### src/rtl/gate_op_pkg.sv
// Shared opcode encodings, opcode width and FSM state type for gate_op_arbiter.
package gate_op_pkg;

    localparam int OP_W = 3;

    localparam logic [OP_W-1:0] OP_AND     = 3'd0;
    localparam logic [OP_W-1:0] OP_OR      = 3'd1;
    localparam logic [OP_W-1:0] OP_NAND    = 3'd2;
    localparam logic [OP_W-1:0] OP_NOR     = 3'd3;
    localparam logic [OP_W-1:0] OP_XOR     = 3'd4;
    localparam logic [OP_W-1:0] OP_XNOR    = 3'd5;
    localparam logic [OP_W-1:0] OP_NOT     = 3'd6;
    localparam logic [OP_W-1:0] OP_ILLEGAL = 3'd7;

    typedef enum logic [1:0] {
        IDLE = 2'd0,
        EXEC = 2'd1,
        RESP = 2'd2
    } state_t;

endpackage

### src/rtl/gate_rr_arbiter.sv
// Combinational round-robin grant: searches from last_grant_i+1 upward with wrap,
// producing a one-hot grant and its encoded index. No grant when en_i is low.
module gate_rr_arbiter #(
    parameter int NUM_REQ = 4,
    parameter int ID_W    = $clog2(NUM_REQ)
) (
    input  logic [NUM_REQ-1:0] req_i,
    input  logic [ID_W-1:0]    last_grant_i,
    input  logic               en_i,
    output logic [NUM_REQ-1:0] grant_o,
    output logic [ID_W-1:0]    grant_idx_o
);

    logic [ID_W:0] cand;
    logic          found;

    always_comb begin
        grant_o     = '0;
        grant_idx_o = '0;
        found       = 1'b0;
        cand        = '0;
        // One extra bit of headroom so last_grant + offset never overflows before the wrap.
        for (int k = 1; k <= NUM_REQ; k++) begin
            cand = {1'b0, last_grant_i} + (ID_W+1)'(k);
            if (cand >= (ID_W+1)'(NUM_REQ)) begin
                cand = cand - (ID_W+1)'(NUM_REQ);
            end
            if (en_i && !found && req_i[cand[ID_W-1:0]]) begin
                found                      = 1'b1;
                grant_o[cand[ID_W-1:0]]    = 1'b1;
                grant_idx_o                = cand[ID_W-1:0];
            end
        end
    end

endmodule

### src/rtl/gate_op_arbiter.sv
// Round-robin shared bitwise logic unit: IDLE (grant/accept) -> EXEC (compute) -> RESP (hold result).
// Optional per-requester accept counters are built when GATE_OP_ARBITER_STATS_EN is defined.
module gate_op_arbiter #(
    parameter  int NUM_REQ = 4,
    parameter  int W       = 8,
    localparam int ID_W    = $clog2(NUM_REQ)
) (
    input  logic                 clk,
    input  logic                 rst,
    input  logic [NUM_REQ-1:0]   req_valid,
    output logic [NUM_REQ-1:0]   req_ready,
    input  logic [3*NUM_REQ-1:0] req_op,
    input  logic [W*NUM_REQ-1:0] req_a,
    input  logic [W*NUM_REQ-1:0] req_b,
    output logic                 rsp_valid,
    input  logic                 rsp_ready,
    output logic [ID_W-1:0]      rsp_id,
    output logic [W-1:0]         rsp_data,
`ifdef GATE_OP_ARBITER_STATS_EN
    output logic                 rsp_err,
    input  logic                 stats_clr,
    output logic [16*NUM_REQ-1:0] grant_count
`else
    output logic                 rsp_err
`endif
);

    import gate_op_pkg::*;

    state_t              state_q, state_d;
    logic [ID_W-1:0]     last_grant_q;
    logic [OP_W-1:0]     op_q;
    logic [W-1:0]        a_q, b_q;
    logic [ID_W-1:0]     id_q;
    logic [W-1:0]        rsp_data_q;
    logic                rsp_err_q;
    logic [ID_W-1:0]     rsp_id_q;

    logic [NUM_REQ-1:0]  grant;
    logic [ID_W-1:0]     grant_idx;
    logic                arb_en;
    logic                accept;
    logic [W-1:0]        res_data;
    logic                res_err;

    logic [OP_W-1:0]     op_arr [NUM_REQ];
    logic [W-1:0]        a_arr  [NUM_REQ];
    logic [W-1:0]        b_arr  [NUM_REQ];

    for (genvar gi = 0; gi < NUM_REQ; gi++) begin : g_unpack
        assign op_arr[gi] = req_op[gi*OP_W +: OP_W];
        assign a_arr[gi]  = req_a[gi*W +: W];
        assign b_arr[gi]  = req_b[gi*W +: W];
    end

    // Grant is suppressed during reset so req_ready reads 0 whatever the stale state.
    assign arb_en = (state_q == IDLE) && !rst;

    gate_rr_arbiter #(
        .NUM_REQ (NUM_REQ),
        .ID_W    (ID_W)
    ) u_arb (
        .req_i        (req_valid),
        .last_grant_i (last_grant_q),
        .en_i         (arb_en),
        .grant_o      (grant),
        .grant_idx_o  (grant_idx)
    );

    always_ff @(posedge clk) begin
        if (rst) begin
            state_q <= IDLE;
        end else begin
            state_q <= state_d;
        end
    end

    always_comb begin
        state_d = state_q;
        case (state_q)
            IDLE:    if (accept) state_d = EXEC;
            EXEC:    state_d = RESP;
            RESP:    if (rsp_valid && rsp_ready) state_d = IDLE;
            default: state_d = IDLE;
        endcase
    end

    always_comb begin
        req_ready = grant;
        accept    = |(req_valid & grant);
        rsp_valid = (state_q == RESP) && !rst;
    end

    always_comb begin
        res_data = '0;
        res_err  = 1'b0;
        case (op_q)
            OP_AND:     res_data = a_q & b_q;
            OP_OR:      res_data = a_q | b_q;
            OP_NAND:    res_data = ~(a_q & b_q);
            OP_NOR:     res_data = ~(a_q | b_q);
            OP_XOR:     res_data = a_q ^ b_q;
            OP_XNOR:    res_data = ~(a_q ^ b_q);
            OP_NOT:     res_data = ~a_q;
            OP_ILLEGAL: res_err  = 1'b1;
            default:    res_err  = 1'b1;
        endcase
    end

    always_ff @(posedge clk) begin
        if (rst) begin
            last_grant_q <= ID_W'(NUM_REQ - 1);
            op_q         <= '0;
            a_q          <= '0;
            b_q          <= '0;
            id_q         <= '0;
            rsp_data_q   <= '0;
            rsp_err_q    <= 1'b0;
            rsp_id_q     <= '0;
        end else begin
            if (accept) begin
                op_q         <= op_arr[grant_idx];
                a_q          <= a_arr[grant_idx];
                b_q          <= b_arr[grant_idx];
                id_q         <= grant_idx;
                last_grant_q <= grant_idx;
            end
            if (state_q == EXEC) begin
                rsp_data_q <= res_data;
                rsp_err_q  <= res_err;
                rsp_id_q   <= id_q;
            end
        end
    end

    assign rsp_data = rsp_data_q;
    assign rsp_err  = rsp_err_q;
    assign rsp_id   = rsp_id_q;

`ifdef GATE_OP_ARBITER_STATS_EN
    logic [15:0] cnt_q [NUM_REQ];

    for (genvar gi = 0; gi < NUM_REQ; gi++) begin : g_stats
        // A clear that coincides with an accept wins.
        always_ff @(posedge clk) begin
            if (rst || stats_clr) begin
                cnt_q[gi] <= '0;
            end else if (accept && (grant_idx == ID_W'(gi)) && (cnt_q[gi] != 16'hFFFF)) begin
                cnt_q[gi] <= cnt_q[gi] + 16'd1;
            end
        end
        assign grant_count[gi*16 +: 16] = cnt_q[gi];
    end
`endif

endmodule

### config.mk
export PLATFORM = ihp-sg13g2
export DESIGN_NAME = gate_op_arbiter
export DESIGN_NICKNAME = d
export VERILOG_FILES = /design/src/rtl/gate_op_pkg.sv /design/src/rtl/gate_rr_arbiter.sv /design/src/rtl/gate_op_arbiter.sv
export SDC_FILE = /design/constraint.sdc
export NUM_CORES = 1
export LEC_CHECK = 0
export ABC_AREA = 1
export BUFFER_PORTS_ARGS = -buffer_cell sg13g2_buf_2
export CELL_PAD_IN_SITES_DETAIL_PLACEMENT = 0
export CELL_PAD_IN_SITES_GLOBAL_PLACEMENT = 1
export CORE_UTILIZATION = 37
export CTS_CLUSTER_SIZE = 8
export DETAILED_ROUTE_END_ITERATION = 8
export PLACE_DENSITY_LB_ADDON = 0.1
export SLEW_MARGIN = 20
export SYNTH_ARGS = -nofsm -noshare
export SYNTH_HDL_FRONTEND = slang
export SYNTH_SLANG_ARGS = --single-unit
### constraint.sdc
create_clock -name clk -period 1.38 [get_ports clk]
set_input_delay 0.207 -clock clk [delete_from_list [all_inputs] [get_ports clk]]
set_output_delay 0.207 -clock clk [all_outputs]
set_load 0.01 [all_outputs]
==> metrics.yaml, run 1 <==
sta:
  drv_fanout: 0
  setup_viol: 28
  rsz0062_at_grt: "yes"
  final_max_slew_viol_count: 0
  fin_setup_tns_ps: -7620
  finalHoldViolCount: 0
  fin_ws_ps: -316
  tightest_slew_ps: 311
  max_slew_margin_pct: 87.6
  period_needed_ps: 1700
  fin_skew_ps: 9.79
  fmax_mhz: 590
  post-route-period-util_pct: 123
synth:
  yosysWarnings: 1
  synth_top_area_share_pct: 29.5
  synthTopCellsByArea: "dfrbpq_1 30%, nand3_1 15%, nand2_1 13%, buf_8 5.1%, a21oi_2 4.9%"
  syn_area_per_cell_sq_um: 12.1
  yosysTopAreaCell: "dfrbpq_1"
  synth_commonest_cells: "109 x nand2_1, 97 x nand3_1, 38 x nor2_1"
  yosysUniqueCellTypes: 27
  syn_area_sq_um: 5970
  synth_seq_cells: 36
  synth-seq-area-share_pct: 29.5
  synth_cells: 493
  post-synth-top-count-cell: "nand2_1"
  ys.flop_type: "dfrbpq_1"
route:
  first_pass_iters: 4
  vias: 3819
  ant_nets: 0
  metal3_length_um: 7010
  drt_iter0_drc: 185
  metal4_length_um: 222
  wl_metal2_um: 8180
  route.detailed.drc: 0
  via_per_inst: 5.27
  wl_um: 15400
  wl_per_cell_um: 21.3
floorplan:
  die_x_um: 162
  coreArea_sq_um: 15800
  fp.dieH_um: 162
  rows: 33
  die_area_sq_um: 26200
  initial_core_util_pct: 37.8
  io_pins: 99
  taps: 0
finish:
  instances_no_fill: 724
  nets: 805
  syn_to_final_growth_pct: 41.3
  fill_cells: 975
  antenna_cells: 0
  drive_above_1_share_pct: 31.9
  fin_area_sq_um: 8440
critical_path:
  worstPathMaxFanout: 8
  r2r_setup_slack_ps: -310
  crit_path_start_kind: "register"
  worst-path-buf-inv: 6
  cp_top_family: "buffers and inverters"
  crit_slowest_cell: "dfrbpq_2"
  cp.arrival_ps: 1490
  worstPathCellList: "buf_8 -> nand2_2 -> inv_2 -> nor2_2 -> nand2_2 -> a21oi_2 -> buf_1 -> nand2_2 -> nor2_2 -> buf_2 -> nand2_2 -> nand3_1 -> buf_1 -> buf_2"
  crit_path_frequent_cell: "nand2_2"
  path_class: "reg2out"
  critPathRequiredTime_ps: 1170
  endpoint_kind: "output pin"
  slowest_delay_ps: 210
power:
  p_leak_nw: 512
  ir_drop_mv: 13.3
  powerDensity_nw_per_um2: 844
  power_mw: 7.12
global_routing:
  grt_pass1_vias: 3992
  grt_overflow_total: 0
  grt_max_degree: 9
  grt_pass1_wl_um: 24300
  antenna_found_initial: 0
  grt.total_usage_pct: 7.99
placed_design:
  numPortBuffers: 98
  dp_hpwl_um: 12400
  dp_cells: 677
  placedInstanceArea_sq_um: 7470
  routabilityCongestion: 0.571
clock_tree:
  cts_made_buffers: 9
  max-clock-path-buffers: 2
  cts.reportedPaths.clkPinSlew_ps: 50
  cts_tree: "built"
  clk_latency_ps: 230
  cts-root-buf: "buf_4"
  htree_levels: 3
  cts.sinks: 36
run_status:
  failed_checks: "negative setup slack"
  outcome: "finished with violations"
hold_path:
  min_path_type: "in2reg"
run:
  cap_viol_max_count: 0
## cell type report
| class | instances | area, sq um | area share (%) |
|---|---|---|---|
| clock buffer | 9 | 131 | 1.55 |
| clock inverter | 4 | 21.8 | 0.258 |
| timing repair buffer | 218 | 2470 | 29.3 |
| tie | 36 | 261 | 3.10 |
| multi-input combinational | 385 | 3580 | 42.4 |
| sequential | 36 | 1770 | 20.9 |
| inverter | 36 | 210 | 2.49 |
## metrics by stage
stage | hold slack, ps | setup WS (ps) | utilization [%]
after floorplan | 266 | -83.4 | -
after global placement | 283 | -344 | 47.2
after detailed placement | 287 | -356 | 47.2
after CTS | 157 | -294 | 52.0
after global routing | 161 | -455 | 53.4
final | 171 | -316 | 53.4
## registers in the layout, summed over array words and instances, names as in the netlist
register / flops
a_q: 8
b_q: 8
rsp_data: 8
op_q: 3
id_q: 2
last_grant_q: 2
rsp_id: 2
state_q: 2
rsp_err: 1
## worst reg2reg max path, delay by kind of cell, from the launching register on
kind / cells / stage delay (ps)
buf+inv: 7 / 580
compound gates: 2 / 160
simple gates: 10 / 610
flops: 1 / 210
## timing repair
| item | in CTS | in global routing |
|---|---|---|
| gates resized for setup | 53 | 19 |
| pin swaps | 32 | 21 |
| gates cloned | 0 | 0 |
| hold buffers | 0 | 0 |
| setup endpoints to repair | 28 | 28 |
| setup buffers | 25 | 11 |
## cells by family (layout without fill, tap and decap cells)
family                 Yosys count  after routing  share of synthesized area [%]
AND/OR/NAND/NOR                309            309                           44.2
AO/OA/AOI/OAI                   74             74                           13.3
buffers and inverters           71            267                           12.4
flip-flops                      36             36                           29.5
XOR/XNOR                         2              2                          0.486
other                            1             36                          0.122
## path summary, 6_finish.rpt
check | startpoint | endpoint | cells past startpoint
worst max-delay path | last_grant_q[0] | req_ready[0] | 14
worst min-delay path | rsp_ready | state_q[1] | 3
worst max register to register | last_grant_q[0] | op_q[1] | 19
worst min register to register | id_q[0] | rsp_id[0] | 2
## power by group
group	internal (mW)	switching (mW)	total, mW
Sequential	1.93	0.171	2.10
Clock	0.248	0.264	0.512
Combinational	2.30	2.21	4.51
## metal layers
layer | GRT usage (%) | up-vias | share of wire, %
Metal1 | - | 2097 | -
Metal5 | 0 | - | 0
Metal3 | 13.3 | 57 | 45
Metal2 | 19.3 | 1665 | 53
Metal4 | 0 | 0 | 1.4
## placed cells by master, fill, tap and decap left out, types with 6 or more instances in the layout
| cell | synthesis | final |
|---|---|---|
| a21oi_1 | 15 | 13 |
| a21oi_2 | 20 | 22 |
| a22oi_1 | 7 | 7 |
| buf_1 | 10 | 73 |
| buf_16 | 0 | 8 |
| buf_2 | 3 | 109 |
| buf_4 | 9 | 17 |
| buf_8 | 13 | 20 |
| dfrbpq_1 | 36 | 34 |
| inv_1 | 33 | 34 |
| nand2_1 | 109 | 86 |
| nand2_2 | 15 | 38 |
| nand2b_1 | 10 | 10 |
| nand3_1 | 97 | 97 |
| nand3b_1 | 14 | 14 |
| nor2_1 | 38 | 33 |
| nor2_2 | 3 | 8 |
| nor3_1 | 7 | 7 |
| nor4_1 | 6 | 6 |
| o21ai_1 | 32 | 32 |
| tiehi | 1 | 36 |
(Power assumes the default switching activity.)
==> run 2: changes to the inputs <==
- CORE_UTILIZATION: 37 -> 36
- SYNTH_HIERARCHICAL: not set -> 1
==> metrics.yaml, run 2 <==
synth:
  synth-seq-area-share_pct: 28.4  # -1.1 points
  synthTopCellsByArea: "dfrbpq_1 28%, nand2_1 20%, nor2_1 12%, o21ai_1 7.9%, nand2b_1 6.0%"
  yosysUniqueCellTypes: 28  # +3.7%
  syn_area_sq_um: 6200  # +3.9%
  ys.flop_type: "dfrbpq_1"
  syn_area_per_cell_sq_um: 10.9  # -10%
  synth_top_area_share_pct: 28.4  # -1.1 points
  synth_commonest_cells: "173 x nand2_1, 103 x nor2_1, 54 x o21ai_1"
  synth_cells: 569  # +15%
  post-synth-top-count-cell: "nand2_1"
  yosysTopAreaCell: "dfrbpq_1"
  synth_seq_cells: 36  # unchanged
  yosysWarnings: 4  # +3
placed_design:
  dp_hpwl_um: 12400  # -0.57%
  routabilityCongestion: 0.594  # +4.1%
  numPortBuffers: 98  # unchanged
  pre_cts_ws_ps: -369  # -13.1 ps
  dp_cells: 751  # +11%
global_routing:
  antenna_found_initial: 0  # unchanged
  grt_pass1_vias: 4208  # +5.4%
  grt_max_degree: 9  # unchanged
  grt.total_usage_pct: 7.38  # -0.60 points
  grt_pass1_wl_um: 23900  # -1.5%
  grt_overflow_total: 0  # unchanged
run_status:
  failed_checks: "negative setup slack"
  outcome: "finished with violations"
floorplan:
  fp.dieH_um: 166  # +2.6%
  die_x_um: 166  # +2.6%
  initial_core_util_pct: 37.0  # -0.80 points
  coreArea_sq_um: 16800  # +6.2%
  die_area_sq_um: 27600  # +5.3%
  rows: 34  # +3.0%
  taps: 0  # unchanged
  io_pins: 99  # unchanged
critical_path:
  cp_top_family: "simple AND/OR/NAND/NOR gates"
  crit-reg2reg-launch: "last_grant_q[0]"
  crit_path_start_kind: "register"
  ff2ff_path_depth: 16  # -3
  slowest_delay_ps: 260  # +50 ps
  endpoint_kind: "register"
  path_class: "reg2reg"
  worst-path-buf-inv: 5  # -1
  crit_path_frequent_cell: "nor2_2"
  worstPathCellList: "xnor2_1 -> nand2_2 -> a21oi_2 -> nand3_1 -> buf_1 -> inv_2 -> nand2b_1 -> nand3_1 -> nand2_1 -> nand2_2 -> nor2_2 -> buf_8 -> buf_16 -> buf_16 -> nor2_2 -> nor2_2"
  r2r-end: "op_q[0]"
  r2r_setup_slack_ps: -370  # -60 ps
  worstPathMaxFanout: 8  # unchanged
  critPathRequiredTime_ps: 1490  # +320 ps
  crit_slowest_cell: "dfrbpq_2"
  cp.arrival_ps: 1860  # +370 ps
sta:
  tightest_slew_ps: 360  # +48.7 ps
  max_slew_margin_pct: 85.6  # -1.9 points
  finalHoldViolCount: 0  # unchanged
  fmax_mhz: 571  # -3.1%
  drv_fanout: 0  # unchanged
  fin_skew_ps: 5.80  # -3.99 ps
  post-route-period-util_pct: 127  # +3.9 points
  setup_viol: 28  # unchanged
  period_needed_ps: 1750  # +53.8 ps
  fin_ws_ps: -370  # -53.8 ps
  rsz0062_at_grt: "yes"
  final_max_slew_viol_count: 0  # unchanged
  whs_ps: 158  # -13.2 ps
hold_path:
  min_path_type: "in2reg"
  holdPathStages: 3  # unchanged
  hold_end: "state_q[1]"
  min-delay-start: "rsp_ready"
clock_tree:
  max-clock-path-buffers: 2  # unchanged
  cts_tree: "built"
  cts.sinks: 36  # unchanged
  cts_made_buffers: 9  # unchanged
  cts-root-buf: "buf_4"
  holdBufCountCts: 0  # unchanged
  cts.reportedPaths.clkPinSlew_ps: 40  # about the same
  htree_levels: 3  # unchanged
  clk_latency_ps: 230  # about the same
finish:
  antenna_cells: 0  # unchanged
  layout_commonest_cell: "nand2_1"
  syn_to_final_growth_pct: 39.3
  nets: 872  # +8.3%
  final_cell_mix: "146 x nand2_1, 104 x buf_2, 86 x nor2_1, 72 x buf_1, 54 x o21ai_1"
  drive_above_1_share_pct: 27.8  # -4.1 points
  fill_cells: 1058  # +8.5%
  instances_no_fill: 794  # +9.7%
power:
  powerDensity_nw_per_um2: 821  # -2.7%
  p_leak_nw: 554  # +8.3%
  power_mw: 7.09  # -0.37%
  ir_drop_mv: 11.5  # -14%
route:
  ant_nets: 0  # unchanged
  wl_per_cell_um: 19.3  # -9.3%
  vias: 3991  # +4.5%
  first_pass_iters: 4  # unchanged
  via_per_inst: 5.03  # -4.7%
  drt_iter0_drc: 196  # +5.9%
  wl_um: 15300  # -0.48%
  route.detailed.drc: 0  # unchanged
run:
  cap_viol_max_count: 0  # unchanged
[run 2: cell types whose count changed after synthesis, sizes merged, moves of 5 or more]
| cell | change |
|---|---|
| inv | +12 |
| nor2 | +69 |
| o21ai | +22 |
| nand2 | +54 |
| a21oi | -20 |
| nor4 | -6 |
| buf | -5 |
| nand3 | -59 |
| a22oi | -6 |
| nand2b | +32 |
| nand3b | -14 |
[run 2: cell type report]
class / instances / area, sq um / area share [%]
multi-input cells: 454 / 3880 / 44.9
clock inverters: 4 / 21.8 / 0.252
tie cells: 36 / 261 / 3.02
flip-flops and latches: 36 / 1770 / 20.5
inverters: 48 / 308 / 3.57
repair buffers: 204 / 2250 / 26.0
clock buffers: 12 / 152 / 1.76
[run 2: cells by family (layout without fill, tap and decap cells)]
group	count (synthesis)	after routing	synth area share, %
compound gates	70	70	10.4
xor+xnor	3	3	0.702
buf+inv	78	268	11.9
flops	36	36	28.4
other cells	1	36	0.117
simple gates	381	381	48.4
[run 2: tightest hold or removal path, cell delays in order]
cell and delay, ps:
buf_2 50, nand2b_1 60, o21ai_1 40
[run 2: worst max-delay path by stage]
stage,start,end,slack (ps),cells past startpoint
after global routing,last_grant_q[0],op_q[1],-530,18
after floorplan,last_grant_q[0],op_q[2],-120,15
final,last_grant_q[0],op_q[0],-370,16
after global placement,last_grant_q[0],a_q[6],-350,17
after detailed placement,last_grant_q[0],b_q[4],-370,16
after CTS,last_grant_q[0],op_q[1],-290,18
[run 2: report_power, final]
group / switching [mW] / total (mW) / internal, mW
clock network: 0.257 / 0.529 / 0.272
logic: 2.24 / 4.56 / 2.32
registers: 0.173 / 2.00 / 1.83
total: 2.67 / 7.09 / 4.42
[run 2: repair_timing]
item / 4_1_cts / 5_1_grt
pin swaps: 18 / 32
cloned: 0 / 0
setup buffers: 6 / 23
endpoints found under the setup margin: 28 / 28
gates resized for setup: 29 / 52
[run 2: stage by stage]
stage | TNS, ps | area (sq um) | utilization [%]
after floorplan | -2690 | 6500 | -
after global placement | -7550 | 7800 | 46.5
after detailed placement | -7720 | 7800 | 46.5
after CTS | -7140 | 8170 | 48.7
after global routing | -13380 | 8640 | 51.5
final | -9150 | 8640 | 51.5
[run 2: metal layers]
metal / wire (um) / track usage, % / vias up / share of wire (%)
Metal5: 0 / 0 / - / 0
Metal4: 224 / 0 / 0 / 1.5
Metal3: 7790 / 13.7 / 44 / 51
Metal2: 7320 / 16.0 / 1728 / 48
Metal1: - / - / 2219 / -
==> run 3: changes to the inputs <==
- CORE_ASPECT_RATIO: not set -> 0.8
- RECOVER_POWER: not set -> 50
==> metrics.yaml, run 3 (synthesized netlist as in run 2, its figures left out) <==
clock_tree:
  cts.sinks: 36  # unchanged
  clk_latency_ps: 170  # -60 ps
  htree_levels: 3  # unchanged
  cts_tree: "built"
  cts.reportedPaths.clkPinSlew_ps: 30  # about the same
  cts_made_buffers: 9  # unchanged
  holdBufCountCts: 0  # unchanged
  max-clock-path-buffers: 2  # unchanged
  cts-root-buf: "buf_8"
sta:
  whs_ps: 224  # +65.9 ps
  period_needed_ps: 1810  # +62.7 ps
  finalHoldViolCount: 0  # unchanged
  fin_ws_ps: -433  # -62.7 ps
  drv_fanout: 0  # unchanged
  max_slew_margin_pct: 88.0  # +2.3 points
  setup_viol: 28  # unchanged
  post-route-period-util_pct: 131  # +4.5 points
  tightest_slew_ps: 302  # -58.1 ps
  final_max_slew_viol_count: 0  # unchanged
  fin_setup_tns_ps: -10150  # -996 ps
  fmax_mhz: 552  # -3.5%
  rsz0062_at_grt: "yes"
  fin_skew_ps: 3.41  # -2.39 ps
placed_design:
  routabilityCongestion: 0.571  # -4.0%
  dp_hpwl_um: 12900  # +4.6%
  pre_cts_ws_ps: -388  # -18.4 ps
  numPortBuffers: 98  # unchanged
  dp_cells: 763  # +1.6%
critical_path:
  cp.arrival_ps: 1880  # +20 ps
  crit_path_start_kind: "register"
  endpoint_kind: "register"
  cp-startpoint: "last_grant_q[0]"
  path_class: "reg2reg"
  crit-reg2reg-launch: "last_grant_q[0]"
  worstPathMaxFanout: 7  # -1
  critPathRequiredTime_ps: 1440  # -50 ps
floorplan:
  taps: 0  # unchanged
  io_pins: 99  # unchanged
  initial_core_util_pct: 37.4  # +0.40 points
  die_area_sq_um: 27700  # +0.21%
  coreArea_sq_um: 16600  # -1.1%
  fp.dieH_um: 152  # -8.3%
  die_x_um: 182  # +9.3%
  rows: 30  # -12%
route:
  via_per_inst: 4.97  # -1.2%
  drt_iter0_drc: 224  # +14%
  ant_nets: 0  # unchanged
  route.detailed.drc: 0  # unchanged
  vias: 3978  # -0.33%
  first_pass_iters: 4  # unchanged
  wl_um: 15800  # +3.0%
  wl_per_cell_um: 19.7  # +2.1%
hold_path:
  min_path_type: "in2reg"
  min-delay-start: "rsp_ready"
run_status:
  failed_checks: "negative setup slack"
  outcome: "finished with violations"
finish:
  syn_to_final_growth_pct: 42.1
  final_cell_mix: "137 x nand2_1, 95 x buf_2, 86 x buf_1, 80 x nor2_1, 54 x o21ai_1"
  layout_commonest_cell: "nand2_1"
  nets: 879  # +0.80%
  utilization_pct: 53.1  # +1.6 points
  antenna_cells: 0  # unchanged
  drive_above_1_share_pct: 28.8  # +1.0 points
  instances_no_fill: 801  # +0.88%
power:
  p_seq_share_pct: 26.6  # -1.6 points
  p_comb_share_pct: 62.4  # -1.9 points
  p_clk_share_pct: 11.0  # +3.5 points
  power.switching_mw: 2.79  # +4.5%
  swShare_pct: 37.1  # -0.56 points
  ir_drop_mv: 11.2  # -2.6%
  p_leak_nw: 537  # -3.1%
  p_int_mw: 4.73  # +7.0%
  powerDensity_nw_per_um2: 854  # +4.0%
global_routing:
  grtUsagemetal3_pct: 11.1  # -2.6 points
  top_usage_layer: "Metal2"
  antenna_found_initial: 0  # unchanged
  grtUsagemetal4_pct: 0  # unchanged
  grt_pass1_wl_um: 25400  # +6.2%
  use_metal2_pct: 21.3  # +5.3 points
  grt_pass1_vias: 4052  # -3.7%
  grt.total_usage_pct: 7.80  # +0.42 points
  grt_overflow_total: 0  # unchanged
  grt_max_degree: 9  # unchanged
run:
  cap_viol_max_count: 0  # unchanged
## run 3: cell count changes in the layout (fill, tap and decap cells not counted), sizes merged
cell | before | now
buf | 216 | 223
## run 3: per-layer routing
metal / wire, um / up-vias
Metal5: 0 / -
Metal4: 267 / 0
Metal3: 6060 / 60
Metal2: 9470 / 1696
Metal1: - / 2222
## run 3: power by group through the flow
stage	clock network, mW	registers (mW)	logic, mW
2_1_floorplan	0	1.98	2.46
3_3_place_gp	0	2.01	3.60
3_5_place_dp	0	2.02	3.64
4_1_cts	0.862	2.01	4.25
5_1_grt	0.906	2.04	5.21
6_report	0.830	2.00	4.69
## run 3: repair_timing
| item | CTS | global route |
|---|---|---|
| gates resized for setup | 42 | 58 |
| setup buffers | 13 | 12 |
| pin swaps | 32 | 32 |
| setup endpoints to repair | 28 | 28 |
## run 3: final cells by class
type	count	area [sq um]
timing repair buffer	211	2280
multi-input combinational	454	3950
fill	1033	7790
sequential	36	1770
clock inverter	4	21.8
inverter	48	298
clock buffer	12	234
tie	36	261
## run 3: path summary, 6_finish.rpt
path                endpoint  slack, ps  cells past startpoint
setup / recovery      a_q[5]       -430                     19
hold / removal    state_q[1]        220                      3
setup reg to reg      a_q[5]       -430                     19
hold reg to reg    rsp_id[1]        280                      2
## run 3: critical path, cell delays in order (launching register included)
cell and delay (ps):
dfrbpq_2 210, buf_8 90, nand2_2 30, o21ai_1 80
buf_1 90, nand2_1 40, nor2b_1 140, nand3_1 140
nand2_2 70, buf_1 70, nand3_1 100, nand2_2 70
nand2_2 50, o21ai_1 50, nor2_2 110, buf_8 110
buf_8 80, buf_8 70, nor2_2 60, nor2_2 30
## run 3: metrics by stage
| step | power, mW | instance area, sq um |
|---|---|---|
| after floorplan | 4.43 | 6500 |
| after global placement | 5.61 | 7850 |
| after detailed placement | 5.65 | 7850 |
| after CTS | 7.12 | 8480 |
| after global routing | 8.15 | 8810 |
| final | 7.52 | 8810 |
